File: src/rtl/jam_pkg.sv
// Shared types and helpers for the job-assignment engine.
//   jam_state_t : engine FSM states
//   step_ctl_t  : per-cycle strobes from the FSM to the permutation stepper
//   fact(n)     : n!
//   SUM_W(cw,n) : width needed to hold the sum of n costs of width cw
package jam_pkg;

  typedef enum logic [2:0] {
    ST_IDLE,
    ST_ACCUM,
    ST_EVAL,
    ST_SWAP,
    ST_REVERSE,
    ST_DONE
  } jam_state_t;

  typedef struct packed {
    logic init;       // load identity order
    logic clr_pivot;  // entering ACCUM: forget the previous pivot
    logic track;      // ACCUM: watch for ascending neighbour pairs
    logic swap;       // swap order[pivot] with its successor
    logic rev;        // reverse the tail after the pivot
  } step_ctl_t;

  function automatic int unsigned fact(input int unsigned n);
    int unsigned r;
    r = 1;
    for (int unsigned i = 2; i <= n; i++) r = r * i;
    return r;
  endfunction

  function automatic int unsigned SUM_W(input int unsigned cw, input int unsigned n);
    return cw + $clog2(n);
  endfunction

endpackage

File: src/rtl/jam_param_if.sv
// Engine-side bus of jam_param: run handshake, cost-table lookup, results.
//   master : the engine (drives W, J, Busy, MatchCount, MinCost, Valid[, BestJob])
//   slave  : the environment (drives Start, Cost)
// JAM_BEST_ASSIGN_EN adds BestJob (N*IW bits, slice k = job of worker k).
interface jam_param_if import jam_pkg::*; #(
  parameter int unsigned N  = 8,
  parameter int unsigned CW = 7,
  parameter int unsigned IW = 3
);
  localparam int unsigned SW = SUM_W(CW, N);

  logic          Start;
  logic [IW-1:0] W;
  logic [IW-1:0] J;
  logic [CW-1:0] Cost;
  logic          Busy;
  logic [15:0]   MatchCount;
  logic [SW-1:0] MinCost;
  logic          Valid;

`ifdef JAM_BEST_ASSIGN_EN
  logic [N*IW-1:0] BestJob;

  modport master (input Start, Cost,
                  output W, J, Busy, MatchCount, MinCost, Valid, BestJob);
  modport slave  (output Start, Cost,
                  input W, J, Busy, MatchCount, MinCost, Valid, BestJob);
`else
  modport master (input Start, Cost,
                  output W, J, Busy, MatchCount, MinCost, Valid);
  modport slave  (output Start, Cost,
                  input W, J, Busy, MatchCount, MinCost, Valid);
`endif

endinterface

File: src/rtl/jam_perm_step.sv
// Holds the current permutation order[] and steps it to its lexicographic
// successor (pivot tracking during ACCUM, then SWAP, then REVERSE).
//   CLK, RST    : clock, synchronous active-high reset (order = identity)
//   ctl         : step strobes from the FSM
//   w           : worker index currently presented to the cost table
//   j_c         : order[w], combinational
//   pivot_found : an ascending pair was seen in the last ACCUM pass
//   order_flat  : order[] flattened, slice k = order[k] (JAM_BEST_ASSIGN_EN only)
module jam_perm_step import jam_pkg::*; #(
  parameter int unsigned N  = 8,
  parameter int unsigned IW = 3
) (
  input  logic            CLK,
  input  logic            RST,
  input  step_ctl_t       ctl,
  input  logic [IW-1:0]   w,
  output logic [IW-1:0]   j_c,
`ifdef JAM_BEST_ASSIGN_EN
  output logic [N*IW-1:0] order_flat,
`endif
  output logic            pivot_found
);

  localparam logic [IW-1:0] W_LAST = IW'(N - 1);

  logic [IW-1:0] order_q [N];
  logic [IW-1:0] order_d [N];
  logic [IW-1:0] pivot_q;
  logic [IW-1:0] next_val;
  logic [IW-1:0] piv_val;
  logic [IW-1:0] succ;
  logic [IW-1:0] succ_val;

  // order[w] and order[w+1] by explicit mux (index width may exceed log2(N))
  always_comb begin
    j_c      = '0;
    next_val = '0;
    for (int i = 0; i < int'(N); i++) begin
      if (w == IW'(i)) j_c = order_q[i];
    end
    for (int i = 0; i < int'(N) - 1; i++) begin
      if (w == IW'(i)) next_val = order_q[i+1];
    end
  end

  // successor = largest index past the pivot holding a larger value
  always_comb begin
    piv_val  = '0;
    succ     = '0;
    succ_val = '0;
    for (int i = 0; i < int'(N); i++) begin
      if (pivot_q == IW'(i)) piv_val = order_q[i];
    end
    for (int i = 0; i < int'(N); i++) begin
      if ((IW'(i) > pivot_q) && (order_q[i] > piv_val)) begin
        succ     = IW'(i);
        succ_val = order_q[i];
      end
    end
  end

  // next order: identity load, swap, or tail reversal (all from pre-edge values)
  always_comb begin
    for (int i = 0; i < int'(N); i++) order_d[i] = order_q[i];
    if (ctl.init) begin
      for (int i = 0; i < int'(N); i++) order_d[i] = IW'(i);
    end else if (ctl.swap) begin
      for (int i = 0; i < int'(N); i++) begin
        if (IW'(i) == pivot_q)   order_d[i] = succ_val;
        else if (IW'(i) == succ) order_d[i] = piv_val;
      end
    end else if (ctl.rev) begin
      for (int i = 0; i < int'(N); i++) begin
        for (int k = 0; k < int'(N); k++) begin
          if ((int'(pivot_q) < i) && ((i + k) == (int'(N) + int'(pivot_q))))
            order_d[i] = order_q[k];
        end
      end
    end
  end

  // order and pivot registers; the last ascending pair seen in ACCUM wins
  always_ff @(posedge CLK) begin
    if (RST) begin
      for (int i = 0; i < int'(N); i++) order_q[i] <= IW'(i);
      pivot_q     <= '0;
      pivot_found <= 1'b0;
    end else begin
      for (int i = 0; i < int'(N); i++) order_q[i] <= order_d[i];
      if (ctl.clr_pivot) begin
        pivot_found <= 1'b0;
      end else if (ctl.track && (w < W_LAST) && (j_c < next_val)) begin
        pivot_q     <= w;
        pivot_found <= 1'b1;
      end
    end
  end

`ifdef JAM_BEST_ASSIGN_EN
  always_comb begin
    order_flat = '0;
    for (int k = 0; k < int'(N); k++) order_flat[k*IW +: IW] = order_q[k];
  end
`endif

endmodule

File: src/rtl/jam_param.sv
// Parametrised job-assignment engine: walks all N! worker-to-job
// permutations in lexicographic order, sums costs fetched through W/J/Cost,
// and reports the minimum total and the number of permutations reaching it.
//   CLK, RST : clock, synchronous active-high reset (aborts any run)
//   bus      : jam_param_if master (Start/Busy/Valid, W/J/Cost, MinCost,
//              MatchCount, BestJob when JAM_BEST_ASSIGN_EN is defined)
module jam_param import jam_pkg::*; #(
  parameter int unsigned N  = 8,
  parameter int unsigned CW = 7,
  parameter int unsigned IW = 3
) (
  input  logic       CLK,
  input  logic       RST,
  jam_param_if.master bus
);

  localparam int unsigned   SW     = SUM_W(CW, N);
  localparam logic [IW-1:0] W_LAST = IW'(N - 1);

  jam_state_t    state_q, state_d;
  step_ctl_t     ctl;
  logic [IW-1:0] w_q;
  logic [IW-1:0] j_c;
  logic [SW-1:0] sum_q;
  logic [SW-1:0] min_q;
  logic [15:0]   cnt_q;
  logic          busy_q;
  logic          valid_q;
  logic          pivot_found;

`ifdef JAM_BEST_ASSIGN_EN
  logic [N*IW-1:0] order_flat;
  logic [N*IW-1:0] best_q;
`endif

  jam_perm_step #(.N(N), .IW(IW)) u_step (
    .CLK         (CLK),
    .RST         (RST),
    .ctl         (ctl),
    .w           (w_q),
    .j_c         (j_c),
`ifdef JAM_BEST_ASSIGN_EN
    .order_flat  (order_flat),
`endif
    .pivot_found (pivot_found)
  );

  // state register
  always_ff @(posedge CLK) begin
    if (RST) state_q <= ST_IDLE;
    else     state_q <= state_d;
  end

  // next state
  always_comb begin
    state_d = state_q;
    unique case (state_q)
      ST_IDLE:    if (bus.Start) state_d = ST_ACCUM;
      ST_ACCUM:   if (w_q == W_LAST) state_d = ST_EVAL;
      ST_EVAL:    state_d = pivot_found ? ST_SWAP : ST_DONE;
      ST_SWAP:    state_d = ST_REVERSE;
      ST_REVERSE: state_d = ST_ACCUM;
      ST_DONE:    state_d = ST_IDLE;
      default:    state_d = ST_IDLE;
    endcase
  end

  // step strobes to the permutation stepper
  always_comb begin
    ctl = '0;
    unique case (state_q)
      ST_IDLE: begin
        ctl.init      = bus.Start;
        ctl.clr_pivot = bus.Start;
      end
      ST_ACCUM:   ctl.track = 1'b1;
      ST_SWAP:    ctl.swap  = 1'b1;
      ST_REVERSE: ctl.clr_pivot = 1'b1;
      default:    ;
    endcase
    ctl.rev = (state_q == ST_REVERSE);
  end

  // datapath: worker counter, running sum, best total and tie count
  always_ff @(posedge CLK) begin
    if (RST) begin
      w_q     <= '0;
      sum_q   <= '0;
      min_q   <= '1;
      cnt_q   <= '0;
      busy_q  <= 1'b0;
      valid_q <= 1'b0;
    end else begin
      busy_q  <= (state_d inside {ST_ACCUM, ST_EVAL, ST_SWAP, ST_REVERSE});
      valid_q <= (state_d == ST_DONE);
      unique case (state_q)
        ST_IDLE: begin
          if (bus.Start) begin
            w_q   <= '0;
            sum_q <= '0;
            min_q <= '1;
            cnt_q <= '0;
          end
        end
        ST_ACCUM: begin
          sum_q <= sum_q + SW'(bus.Cost);
          w_q   <= (w_q == W_LAST) ? '0 : w_q + IW'(1);
        end
        ST_EVAL: begin
          if (sum_q < min_q) begin
            min_q <= sum_q;
            cnt_q <= 16'd1;
          end else if ((sum_q == min_q) && (cnt_q != 16'hFFFF)) begin
            cnt_q <= cnt_q + 16'd1;
          end
          sum_q <= '0;
        end
        default: ;
      endcase
    end
  end

`ifdef JAM_BEST_ASSIGN_EN
  // first permutation reaching a new minimum
  always_ff @(posedge CLK) begin
    if (RST) begin
      for (int k = 0; k < int'(N); k++) best_q[k*IW +: IW] <= IW'(k);
    end else if ((state_q == ST_EVAL) && (sum_q < min_q)) begin
      best_q <= order_flat;
    end
  end

  assign bus.BestJob = best_q;
`endif

  assign bus.W          = w_q;
  assign bus.J          = j_c;
  assign bus.Busy       = busy_q;
  assign bus.Valid      = valid_q;
  assign bus.MinCost    = min_q;
  assign bus.MatchCount = cnt_q;

endmodule

File: src/flat_wrapper.sv
// flat-port wrapper written by rule: the top's interface ports become plain ports
module jam_param_flat import jam_pkg::*;
#(
  parameter int unsigned N  = 8,
  parameter int unsigned CW = 7,
  parameter int unsigned IW = 3
)
  (CLK, RST, bus_Start, bus_Cost, bus_W, bus_J, bus_Busy, bus_MatchCount, bus_MinCost, bus_Valid);
  jam_param_if #(.N(N), .CW(CW), .IW(IW)) bus_i ();
  input  logic CLK;
  input  logic RST;
  input wire logic [$bits(bus_i.Start)-1:0] bus_Start;
  input wire logic [$bits(bus_i.Cost)-1:0] bus_Cost;
  output wire logic [$bits(bus_i.W)-1:0] bus_W;
  output wire logic [$bits(bus_i.J)-1:0] bus_J;
  output wire logic [$bits(bus_i.Busy)-1:0] bus_Busy;
  output wire logic [$bits(bus_i.MatchCount)-1:0] bus_MatchCount;
  output wire logic [$bits(bus_i.MinCost)-1:0] bus_MinCost;
  output wire logic [$bits(bus_i.Valid)-1:0] bus_Valid;
  assign bus_i.Start = bus_Start;
  assign bus_i.Cost = bus_Cost;
  assign bus_W = bus_i.W;
  assign bus_J = bus_i.J;
  assign bus_Busy = bus_i.Busy;
  assign bus_MatchCount = bus_i.MatchCount;
  assign bus_MinCost = bus_i.MinCost;
  assign bus_Valid = bus_i.Valid;
  jam_param #(.N(N), .CW(CW), .IW(IW)) u_core (.CLK(CLK), .RST(RST), .bus(bus_i));
endmodule
File: config.mk
export PLATFORM = asap7
export DESIGN_NAME = jam_param_flat
export DESIGN_NICKNAME = d
export VERILOG_FILES = /design/src/rtl/jam_pkg.sv /design/src/rtl/jam_param_if.sv /design/src/rtl/jam_perm_step.sv /design/src/rtl/jam_param.sv /design/src/flat_wrapper.sv
export SDC_FILE = /design/constraint.sdc
export NUM_CORES = 1
export LEC_CHECK = 0
export BUFFER_PORTS_ARGS = -buffer_cell BUFx2_ASAP7_75t_R
export CORE_UTILIZATION = 55
export CORNER = TC
export CTS_CLUSTER_SIZE = 28
export DETAILED_ROUTE_END_ITERATION = 6
export HOLD_SLACK_MARGIN = 5.0
export PLACE_DENSITY = 0.75
export SKIP_CTS_REPAIR_TIMING = 1
export SLEW_MARGIN = 20
export SYNTH_ARGS = -nofsm -noshare
export SYNTH_HDL_FRONTEND = slang
export SYNTH_SLANG_ARGS = --single-unit
File: constraint.sdc
# times in ps, capacitances in fF
create_clock -name CLK -period 550 [get_ports CLK]
set_input_delay 27.5 -clock CLK [delete_from_list [all_inputs] [get_ports CLK]]
set_output_delay 27.5 -clock CLK [all_outputs]
set_load 1 [all_outputs]
======== Yosys cells after proc, flatten, opt, wreduce, memory -nomap -nowiden ========
Memories as Yosys holds them, arrays and structs flattened.
Index checks and enable logic that the tools add are counted.
storage, ports and cells
  bits in registers ....................... 48
  bits in writable memories ............... 24
  input bits .............................. 10
  output and inout port bits .............. 34
  logic and storage cells ................. 327
  memories ................................ 1
memories
  name                   depth  width  rd ports  clocked after Yosys merged registers in  wr ports  RTL line             source
  u_core.u_step.order_q  8      3      8         0                                        8         jam_perm_step.sv:26  logic [IW-1:0] order_q [N];
operators by class
  $add $sub $neg .......................... 4
  magnitude comparators ................... 24
  equal/unequal tests ..................... 56
  muxes and demuxes ....................... 144
  bitwise gates (word level) .............. 9
  reduce and logical (&&, ||, !) cells .... 80
operators with widths
  kind                                                                   count
  3-bit 2-to-1 mux                                                       122
  5-bit by 32-bit equality test with 1-bit output, first input constant  6
  4-bit by 32-bit equality test with 1-bit output, first input constant  4
  1-bit logical AND                                                      66
  3-bit by 32-bit equality test with 1-bit output, first input constant  2
  16-bit 2-to-1 mux                                                      3
  21-bit 2-to-1 mux                                                      2
  3-bit equality test, second input constant                             11
  2-bit by 32-bit equality test with 1-bit output, first input constant  1
  16-bit one-hot mux with 2 select lines                                 1
  10-bit 2-to-1 mux                                                      3
  10-bit one-hot mux with 3 select lines                                 1
  3-bit by 2-bit equality test with 1-bit output, second input constant  8
  3-bit equality test, first input constant                              8
  24-bit 2-to-1 mux                                                      1
  3-bit > comparator                                                     7
  10-bit one-hot mux with 2 select lines                                 1
  16-bit by 1-bit adder with 16-bit output, second input constant        1
  16-bit != test, second input constant                                  1
  3-bit < comparator, second input constant                              5
  3-bit one-hot mux with 5 select lines                                  1
  2-bit by 3-bit equality test with 1-bit output, first input constant   4
  3-bit by 1-bit equality test with 1-bit output, second input constant  4
  3-bit > comparator, first input constant                               4
  27 further kinds                                                       50

======== Longest topological paths before layout ========
Gate-level depths: netlist of run 1.
  depth after elaboration ................. 24
  depth in mapped cells ................... 14
  gate-level depth less buffers ........... 13

======== Cells and area by module ========
A second synthesis of run 1 with hierarchy kept.
unflattened totals
  cells, all modules ...................... 899
  area total of the unflattened synthesis .. 102.483 µm²
by module, submodules not included
  module         times used  cells each  area each (µm²)  seq. area each (µm²)
  jam_perm_step  1           551         60.638           8.165
  jam_param      1           348         41.845           12.830

======== Least setup slack after synthesis of run 1 ========
Ideal clock, no wire load.
  path type ............................... register to register
  start ................................... reg u_core.cnt_q[0] (netlist: u_core.bus.MatchCount[0])
  end ..................................... reg u_core.cnt_q[4] (netlist: u_core.bus.MatchCount[4])
  setup time .............................. 21.5 ps
  arrival time ............................ 451.3 ps
  required time ........................... 528.5 ps
  path slack .............................. 77.2 ps
  stages on the path, launching flop included .. 13
  path buffers ............................ 2
  period minus slack after synthesis ...... 472.8 ps
  cells stage by stage .................... DFFHQNx1 > BUFx6f > OR4x1 > OR4x1 > OR4x2 > OR3x1 > OR2x2 > OR3x1 > OA21x2 > OR2x6 > BUFx6f > AO21x1 > AOI21x1
on the way
  longest elaborated chain between the ends .. 4
  elaborated cells between the ends (all ways) .. 8
  classes of those cells .................. 1 x add/sub; 2 x eq/ne; 3 x mux; 2 x reduce/logical
RTL lines
  item                                                                           RTL line                            source
  start: declaration                                                             jam_param.sv:26                     logic [15:0] cnt_q;
  start signal: assignment                                                       jam_param.sv:114                    cnt_q <= cnt_q + 16'd1;
  16-bit by 1-bit adder with 16-bit output or 16-bit != test (tied branches)     jam_param.sv:114, jam_param.sv:113
  16-bit 2-to-1 mux or 1-bit logical AND (tied branches)                         jam_param.sv:113                    end else if ((sum_q == min_q) && (cnt_q != 16'hFFFF)) begin
  16-bit 2-to-1 mux or 3-bit by 1-bit != test with 1-bit output (tied branches)  --
  16-bit one-hot mux with 2 select lines or 3-bit AND reduction (tied branches)  --
Parallel ways exist; a longest one is shown, timed or not. The select of a mux whose other input is x is not followed.
A chain may end at the register's enable or synchronous reset.

==> summary.md, run 1 <==
| Metric | Value |
|---|---|
| Clock sinks | 72 |
| DRT iter0 DRCs | 389 |
| Clock Latency Late Sink | 66 ps |
| Drt first pass iters | 5 |
| Status | completed |
| CTS tree | built |
| Seq/Total Area, Yosys | 20.9% |
| Ports | 44 |
| Tcrit/Tclk final | 93.1% |
| Fin cells | 1020 |
| Hold slack | 18.3 ps |
| Antenna diode count | 0 |
| Post-route M2 wirelength | 881 um |
| Design Power | 0.000418 W |
| Syn_area_per_cell | 0.112 sq um |
| Critical Path Source Type | register |
| DRT antenna net count | 0 |
| Area contributors post-synth | DFFHQNx1 21%, AO21x1 7.7%, NAND2x1 6.5%, OA211x2 6.3%, OR3x1 5.6% |
| Final Setup Violations | 0 |
| Syn Inst Count | 894 |
| Top cell type's share of synthesized area | 20.9% |
| RSZ-0062 raised after global routing | false |
| H-Tree Level Count | 3 |
| Worst hold path depth | 4 |
| WL final | 2.71 mm |
| IO buf count | 43 |
| Async SR Flop Fraction | 0% |
| Clock edge transition at the registers on the reported setup and hold paths | 25 ps |
| Fmax | 1.95 GHz |
| Rows | 49 |
| Cell Int Power | 0.000283 W |
| Fin crit period | 512 ps |
| Setup TNS | 0 ps |
| Crit path largest cell delay | 61 ps |
| First-pass GRT wire length | 4.02 mm |
| Layout Nets | 930 |
| # fillers | 1034 |
| R2r setup slk | 38 ps |
| Post-route DRC violation count | 0 |
| Setup CP Type | register to register |
| Clock power frac | 30.7% |
| Worst EP arrival | 574 ps |
| Worst endpoint required time | 612 ps |
| Combinational Power Share | 30.9% |
| Slew margin rel. | 37.9% |
| M4 Wirelength | 425 um |
| Synthesized area | 100 sq um |
| Syn. warnings | 1 |
| Leak | 108 nW |
| Synth Register Bits | 72 |
| GRT Residual Overflow | 0 |
| Die Wd | 15.5 um |
| Core area | 178 sq um |
| Switch Pwr | 0.000135 W |
| Num CTS Buffers | 9 |
| Placed Cells | 1003 |
| Main synth FF type | DFFHQNx1 |
| CP Max Fanout | 37 |
| Share of cells above drive strength 1 | 30.6% |
| Post-detail-place hpwl | 2.01 mm |
| Crit path buf inv count | 1 |
| Die Area | 240 sq um |
| R2r endpoint | u_core.u_step.order_q[0][0] |
| Crit path top cell by count | AO32x1 |
| Hold path startpoint | bus_Cost[1] |
| Final Wtd Congestion | 0.674 |
| Reg2reg path depth | 11 |
| Final core occ | 59.9% |
| Via count | 9205 |
| Post-Syn Nets | 907 |
| Flop pwr share | 38.4% |
| Crit path max-delay family | compound AO/OA/AOI/OAI gates |
| Max Cap Viol | 0 |
| Vias per cell | 9.02 |
| Actual slew at the worst max-slew pin | 199 ps |
| Wire per inst | 2.65 um |
| Final Hold Violating Endpoints | 0 |
| Layout Area Growth over Synthesis | 6.23% |
| M3 WL | 1.29 mm |
| Cells along the critical path | BUFx6f -> OR2x2 -> OA31x2 -> AND4x1 -> AND3x1 -> AO221x1 -> AOI22x1 -> AND5x1 -> AO32x1 -> OA211x2 -> AO32x1 |
| VDD IR max | 0.00179 V |
| Critical Path Slowest Stage Cell | DFFHQNx1 |
| Sw frac | 32.2% |
| Synth cell types | 42 |
| Cell accounting for the most synthesized area | DFFHQNx1 |
| Clock skew | 5.04 ps |
| Crit. End Element | register |
| Final-report max-slew violation count | 0 |
| Root buf cell | BUFx4 |
| Clock buffer depth | 2 |
| Total track usage | 13.0% |
| Worst r2r src | u_core.u_step.pivot_q[2] |
| WHS Endpoint | u_core.sum_q[1] |
| Largest net degree at the start of global routing | 38 |
| Die H | 15.5 um |
| Initial Util | 56.4% |
| Register area | 21.0 sq um |
| Power per cell area | 3920 nW/um^2 |
| Footprint of the multi-input gates | 70.4 sq um |
| Vias in the first global route | 7657 |
| Hold Path Class | input pin to register |
synthesized netlist by cell type (all sizes together), types with 12 or more instances:
| cell | n |
|---|---|
| INV | 93 |
| AO21 | 88 |
| OR3 | 64 |
| OA21 | 33 |
| BUF | 63 |
| NAND2 | 75 |
| AND2 | 44 |
| DFFHQN | 72 |
| OR4 | 23 |
| AND3 | 60 |
| OR2 | 15 |
| OAI21 | 18 |
| AO32 | 12 |
| NOR2 | 25 |
| OA211 | 54 |
| AO221 | 21 |
| AOI21 | 25 |
| AO22 | 25 |
layout by cell type (no fill, tap or decap), types with 28 or more instances in the layout:
cell type and instances:
BUFx3 28, AO21x1 88, OA211x2 54, BUFx2 45, OR3x1 64, AND3x1 60
AND2x2 44, NAND2x1 75, DFFHQNx1 72, INVx1 92, OA21x2 33
flip-flops by register name, indices dropped and copies added, names as in the netlist, 3 cells and up:
signal	cells
u_core.bus.MatchCount	16
u_core.bus.MinCost	10
u_core.bus.W	3
u_core.state_q	3
u_core.sum_q	10
u_core.u_step.order_q	24
u_core.u_step.pivot_q	3
area by class of cell:
| cell class | count | share of cell area (%) |
|---|---|---|
| Clock inverter | 2 | 0.164 |
| Timing Repair Buffer | 75 | 5.72 |
| Sequential cell | 72 | 19.7 |
| Inverter | 93 | 3.83 |
| Clock buffer | 14 | 1.83 |
| Tap cell | 98 | 2.68 |
| Multi-Input combinational cell | 666 | 66.1 |
worst max-delay path by stage:
stage,from,cells past startpoint,end
finish,u_core.u_step.pivot_q[2],11,u_core.u_step.order_q[0][0]
CTS,u_core.u_step.pivot_q[2],11,u_core.u_step.order_q[0][5]
global placement,u_core.u_step.pivot_q[2],11,u_core.u_step.order_q[0][1]
global route,u_core.u_step.pivot_q[2],11,u_core.u_step.order_q[0][0]
floorplan,u_core.bus.MatchCount[0],12,u_core.bus.MatchCount[4]
detailed placement,u_core.u_step.pivot_q[2],11,u_core.u_step.order_q[0][1]
through the flow:
| step | instance area [sq um] | worst slack (ps) |
|---|---|---|
| after floorplan | 100 | 77.2 |
| after global placement | 104 | 52.8 |
| after detailed placement | 104 | 48.8 |
| after CTS | 107 | 49.1 |
| after global routing | 107 | 29.3 |
| final | 107 | 37.8 |
worst reg2reg max path, stage delays in order (launching register included):
cell	delay, ps
DFFHQNx1	61
BUFx6f	35
OR2x2	54
OA31x2	32
AND4x1	55
AND3x1	37
AO221x1	42
AOI22x1	35
AND5x1	48
AO32x1	41
OA211x2	39
AO32x1	32
layer usage:
metal / vias up / GRT usage, % / share of wire (%)
M4: 136 / 4.59 / 16
M3: 975 / 25.8 / 48
M1: 3330 / - / -
M2: 4762 / 29.6 / 33
M6: 0 / 0 / 0
M5: 2 / 3.41 / 4.0
M7: - / 0 / 0
cells by family (layout without fill, tap and decap cells):
logic type,count (synthesis),count (layout),share of synthesized area (%)
AOI/OAI and AO/OA,323,323,38.1
adders and majority gates,14,14,2.05
and+or+nand+nor,322,322,28.9
DFF,72,72,20.9
xor gates and xnor gates,7,7,1.12
buffers and inverters,156,184,8.88
power groups by stage:
stage               combinational, W  sequential, W  clock, W
global route                0.000133       0.000161  0.000134
finish                      0.000129       0.000161  0.000128
CTS                         0.000127       0.000161  0.000129
global placement            0.000126       0.000167         0
detailed placement          0.000127       0.000167         0
floorplan                   0.000114       0.000167         0
(Power assumes the default switching activity.)
==> run 2, diff against run 1 <==
==> constraint.sdc (replaced) <==
# times in ps, capacitances in fF
create_clock -name CLK -period 550 [get_ports CLK]
set_input_delay 110 -clock CLK [delete_from_list [all_inputs] [get_ports CLK]]
set_output_delay 110 -clock CLK [all_outputs]
set_load 1 [all_outputs]
==> run 2 against run 1 <==
Net effect: hold slack gained 42 ps; critical endpoint is now u_core.u_step.order_q[0][1]; non-clock buffer count increased by 3; clock skew grew 0.26 ps; flip-flop and latch count did not move; combinational power about the same; fmax shrank 3.0%; register-to-register slack worse by 16 ps; sequential power about the same; global-route usage increased by 0.17 points.
==> summary.md, run 2 (same netlist as run 1, synthesis figures left out) <==
| Metric | Value |
|---|---|
| R2r endpoint | u_core.u_step.order_q[0][1] |
| Via count | 9175 |
| H-Tree Level Count | 3 |
| Final Hold Violating Endpoints | 0 |
| Actual slew at the worst max-slew pin | 181 ps |
| Setup TNS | 0 ps |
| Clock sinks | 72 |
| Clock edge transition at the registers on the reported setup and hold paths | 25 ps |
| Max Cap Viol | 0 |
| Vias in the first global route | 7706 |
| Clock buffer depth | 2 |
| R2r setup slk | 22 ps |
| Reg2reg path depth | 12 |
| Vias per cell | 8.98 |
| DRT iter0 DRCs | 375 |
| VDD IR max | 0.00126 V |
| Worst r2r src | u_core.u_step.pivot_q[2] |
| Antenna diode count | 0 |
| Worst EP arrival | 579 ps |
| IO buf count | 43 |
| Post-detail-place hpwl | 2.02 mm |
| WHS Endpoint | u_core.state_q[0] |
| WL final | 2.70 mm |
| Total track usage | 13.2% |
| Largest net degree at the start of global routing | 31 |
| Drt first pass iters | 6 |
| Final Wtd Congestion | 0.665 |
| Die H | 15.5 um |
| Worst endpoint required time | 601 ps |
| Num CTS Buffers | 9 |
| Post-route DRC violation count | 0 |
| Setup CP Type | register to register |
| Fmax | 1.89 GHz |
| Tcrit/Tclk final | 96.0% |
| Layout Area Growth over Synthesis | 6.10% |
| Leak | 108 nW |
| M3 WL | 1.28 mm |
| Max reg flops | 24 |
| Design Power | 0.000400 W |
| Critical Path Source Type | register |
| M4 Wirelength | 429 um |
| Commonest non-fill, non-tap cells in the layout | 92 x INVx1, 88 x AO21x1, 75 x NAND2x1 |
| Clock skew | 5.30 ps |
| Wire per inst | 2.64 um |
| GRT Residual Overflow | 0 |
| Die Area | 240 sq um |
| Share of cells above drive strength 1 | 30.7% |
| Final Setup Violations | 0 |
| CP Max Fanout | 18 |
| Slew margin rel. | 43.4% |
| Hold path startpoint | RST |
| Hold slack | 60.3 ps |
| First-pass GRT wire length | 4.09 mm |
| Worst hold path depth | 2 |
| Most common cell after layout, fill and taps aside | INVx1 |
| Power per cell area | 3760 nW/um^2 |
| Initial Util | 56.4% |
| Biggest register | u_core.u_step.order_q |
| Hold Path Class | input pin to register |
| DRT antenna net count | 0 |
| Status | completed |
| Crit. End Element | register |
| Layout Nets | 933 |
| Rows | 49 |
| RSZ-0062 raised after global routing | false |
| Die Wd | 15.5 um |
| Final-report max-slew violation count | 0 |
| Fin crit period | 528 ps |
| Post-route M2 wirelength | 864 um |
| Ports | 44 |
| Core area | 178 sq um |
| CTS tree | built |
| Root buf cell | BUFx4 |
| Clock Latency Late Sink | 65 ps |
[run 2: per-stage QoR]
stage               setup WS, ps  area [sq um]  std cells  util, %
floorplan                   77.2           100        894        -
global placement            39.9           105       1007     58.9
detailed placement          36.2           105       1007     58.9
CTS                         33.7           106       1022     59.8
global route                8.28           106       1022     59.8
finish                      21.9           106       1022     59.8
[run 2: routing by layer]
layer | vias to the layer above | track usage (%) | share of wire, %
M1 | 3335 | - | -
M2 | 4761 | 29.8 | 32
M3 | 944 | 25.9 | 47
M4 | 131 | 4.69 | 16
M5 | 4 | 3.96 | 4.6
M6 | 0 | 0 | 0.15
M7 | - | 0 | 0
[run 2: worst max path at each step]
stage / startpoint / to / slack, ps / cells after the start
3_5_place_dp: u_core.u_step.pivot_q[2] / u_core.u_step.order_q[0][1] / 36 / 12
6_report: u_core.u_step.pivot_q[2] / u_core.u_step.order_q[0][1] / 22 / 12
5_1_grt: u_core.u_step.pivot_q[2] / u_core.u_step.order_q[0][5] / 8 / 11
4_1_cts: u_core.u_step.pivot_q[2] / u_core.u_step.order_q[0][1] / 34 / 12
2_1_floorplan: u_core.bus.MatchCount[0] / u_core.bus.MatchCount[4] / 77 / 12
3_3_place_gp: u_core.u_step.pivot_q[2] / u_core.u_step.order_q[0][1] / 40 / 12
[run 2: layout make-up]
type | count | area (sq um)
Clock buffer | 12 | 1.44
Tap cell | 98 | 2.86
Fill cell | 976 | 71.4
Clock inverter | 3 | 0.277
Timing Repair Buffer | 78 | 6.37
Multi-Input combinational cell | 666 | 70.4
Inverter | 93 | 4.08
Sequential cell | 72 | 21.0
[run 2: worst max-delay path, cell delays in order, from the launching register on]
cell      delay, ps
DFFHQNx1         89
INVx1            33
BUFx3            42
OR4x1            46
AND4x1           36
BUFx3            35
AO21x1           23
AO221x1          35
NAND2x1          24
AND5x1           52
AO32x1           40
OA211x2          29
AO32x1           25
[run 2: report_power, final]
part           internal, W  total (W)  switching [W]
Clock            0.0000509   0.000110      0.0000588
Combinational    0.0000571   0.000129      0.0000716
Sequential        0.000157   0.000162     0.00000447
==> run 3, diff against run 2 <==
--- a/config.mk
+++ b/config.mk
@@ -12,6 +12,7 @@
 export DETAILED_ROUTE_END_ITERATION = 6
 export HOLD_SLACK_MARGIN = 5.0
 export PLACE_DENSITY = 0.75
+export REMOVE_ABC_BUFFERS = 1
 export SKIP_CTS_REPAIR_TIMING = 1
 export SLEW_MARGIN = 20
 export SYNTH_ARGS = -nofsm -noshare
==> run 3 against run 2 <==
Net effect: clock skew rose by 0.29 ps; largest cell class unchanged; first-iteration DRC count is 13% higher; highest routed layer unchanged; fmax decreased by 0.38%; critical path depth is 1 lower; hold slack better by 1.2 ps; critical endpoint is now u_core.u_step.order_q[0][0].
==> summary.md, run 3 (same netlist as run 1, synthesis figures left out) <==
| Metric | Value |
|---|---|
| Max Cap Viol | 0 |
| Slew margin rel. | 54.6% |
| Ports | 44 |
| Critical Path Slowest Stage Cell | DFFHQNx1 |
| Worst endpoint required time | 614 ps |
| Final Hold Violating Endpoints | 0 |
| IO buf count | 43 |
| Die Wd | 15.5 um |
| RSZ-0062 raised after global routing | false |
| Fmax | 1.89 GHz |
| Via count | 9122 |
| First-pass GRT wire length | 4.08 mm |
| CTS tree | built |
| Power per cell area | 3900 nW/um^2 |
| Setup CP Type | register to register |
| Clock skew | 5.59 ps |
| CP Max Fanout | 15 |
| Clock buffer depth | 2 |
| Dpl ws | 35.5 ps |
| Design Power | 0.000417 W |
| Post-detail-place hpwl | 1.99 mm |
| H-Tree Level Count | 3 |
| Status | completed |
| GRT Residual Overflow | 0 |
| Routing usage on M4 | 4.37% |
| Biggest register | u_core.u_step.order_q |
| Placed Area | 105 sq um |
| Global Route M3 Usage | 25.1% |
| Clock edge transition at the registers on the reported setup and hold paths | 28 ps |
| Post-route DRC violation count | 0 |
| Layout Area Growth over Synthesis | 6.63% |
| Die H | 15.5 um |
| M2 GRT Util | 30.9% |
| Most common cell after layout, fill and taps aside | INVx1 |
| Crit path largest cell delay | 86 ps |
| Vias per cell | 8.92 |
| Leak | 108 nW |
| Busiest grt layer | M2 |
| Placed Cells | 1007 |
| Clock sinks | 72 |
| Setup TNS | 0 ps |
| DRT antenna net count | 0 |
| Crit. End Element | register |
| Critical Path Source Type | register |
| Crit path buf inv count | 2 |
| Wire per inst | 2.63 um |
| Commonest non-fill, non-tap cells in the layout | 92 x INVx1, 88 x AO21x1, 75 x NAND2x1 |
| Max reg flops | 24 |
| # fillers | 981 |
| DRT iter0 DRCs | 424 |
| Hold Path Class | input pin to register |
| Share of cells above drive strength 1 | 30.8% |
| Largest net degree at the start of global routing | 38 |
| Cells along the critical path | INVx1 -> BUFx3 -> OA211x2 -> OAI21x1 -> AND3x1 -> AO221x1 -> AOI22x1 -> AND5x1 -> AO32x1 -> OA211x2 -> AO32x1 |
| Crit path max-delay family | compound AO/OA/AOI/OAI gates |
| Actual slew at the worst max-slew pin | 145 ps |
| Initial Util | 56.4% |
| Root buf cell | BUFx4 |
| Fin worst setup slack | 19.9 ps |
| Rows | 49 |
| Final-report max-slew violation count | 0 |
| Total track usage | 13.2% |
| Final Setup Violations | 0 |
| Drt first pass iters | 4 |
| WL final | 2.69 mm |
| Core area | 178 sq um |
| Layout Nets | 933 |
| Fin crit period | 530 ps |
| Tcrit/Tclk final | 96.4% |
| Antenna diode count | 0 |
| Final Wtd Congestion | 0.658 |
| Final Instance Area | 107 sq um |
| Fin cells | 1023 |
| VDD IR max | 0.00136 V |
| Vias in the first global route | 7641 |
| Worst EP arrival | 594 ps |
| Num CTS Buffers | 9 |
| Die Area | 240 sq um |
| Clock Latency Late Sink | 68 ps |
run 3: cell count changes in the layout (fill, tap and decap cells not counted), sizes merged:
cell,previous run,this run
INV,96,97
BUF,90,89
CKINVDC,0,1
run 3: cell type report:
cell class / instances / area, sq um / area share (%)
Clock buffer: 11 / 1.56 / 1.46
Clock inverter: 5 / 0.744 / 0.695
Inverter: 93 / 4.08 / 3.82
Multi-Input combinational cell: 666 / 70.4 / 65.8
Sequential cell: 72 / 21.0 / 19.6
Tap cell: 98 / 2.86 / 2.67
Timing Repair Buffer: 78 / 6.31 / 5.90
run 3: where the power goes:
part / leakage (nW) / switching (W) / internal (W)
Sequential: 15.7 / 0.00000356 / 0.000157
Clock: 2.76 / 0.0000671 / 0.0000611
Combinational: 90.0 / 0.0000724 / 0.0000558
Total: 108 / 0.000143 / 0.000274
run 3: worst paths after layout:
path	from	to	slack, ps	depth (start not counted)
worst max-delay path	u_core.u_step.pivot_q[0]	u_core.u_step.order_q[0][0]	20	11
worst max register to register	u_core.u_step.pivot_q[0]	u_core.u_step.order_q[0][0]	20	11
worst min register to register	u_core.u_step.pivot_found	u_core.bus.Valid	69	1
worst min-delay path	RST	u_core.bus.Busy	62	2
run 3: through the flow:
stage | utilization (%) | hold WS [ps]
floorplan | - | 64.7
global placement | 58.8 | 68.9
detailed placement | 58.8 | 69.7
CTS | 60.1 | 60.7
global route | 60.1 | 58.8
finish | 60.1 | 61.6
run 3: metal layers:
layer,vias up,routed length [um]
M5,2,120
M4,105,434
M7,-,0
M6,0,2
M3,906,1230
M1,3336,-
M2,4773,897
run 3: worst register-to-register path, stage by stage, from the launching register on:
cell	delay [ps]
DFFHQNx1	86
INVx1	30
BUFx3	35
OA211x2	44
OAI21x1	51
AND3x1	43
AO221x1	42
AOI22x1	37
AND5x1	49
AO32x1	40
OA211x2	38
AO32x1	31
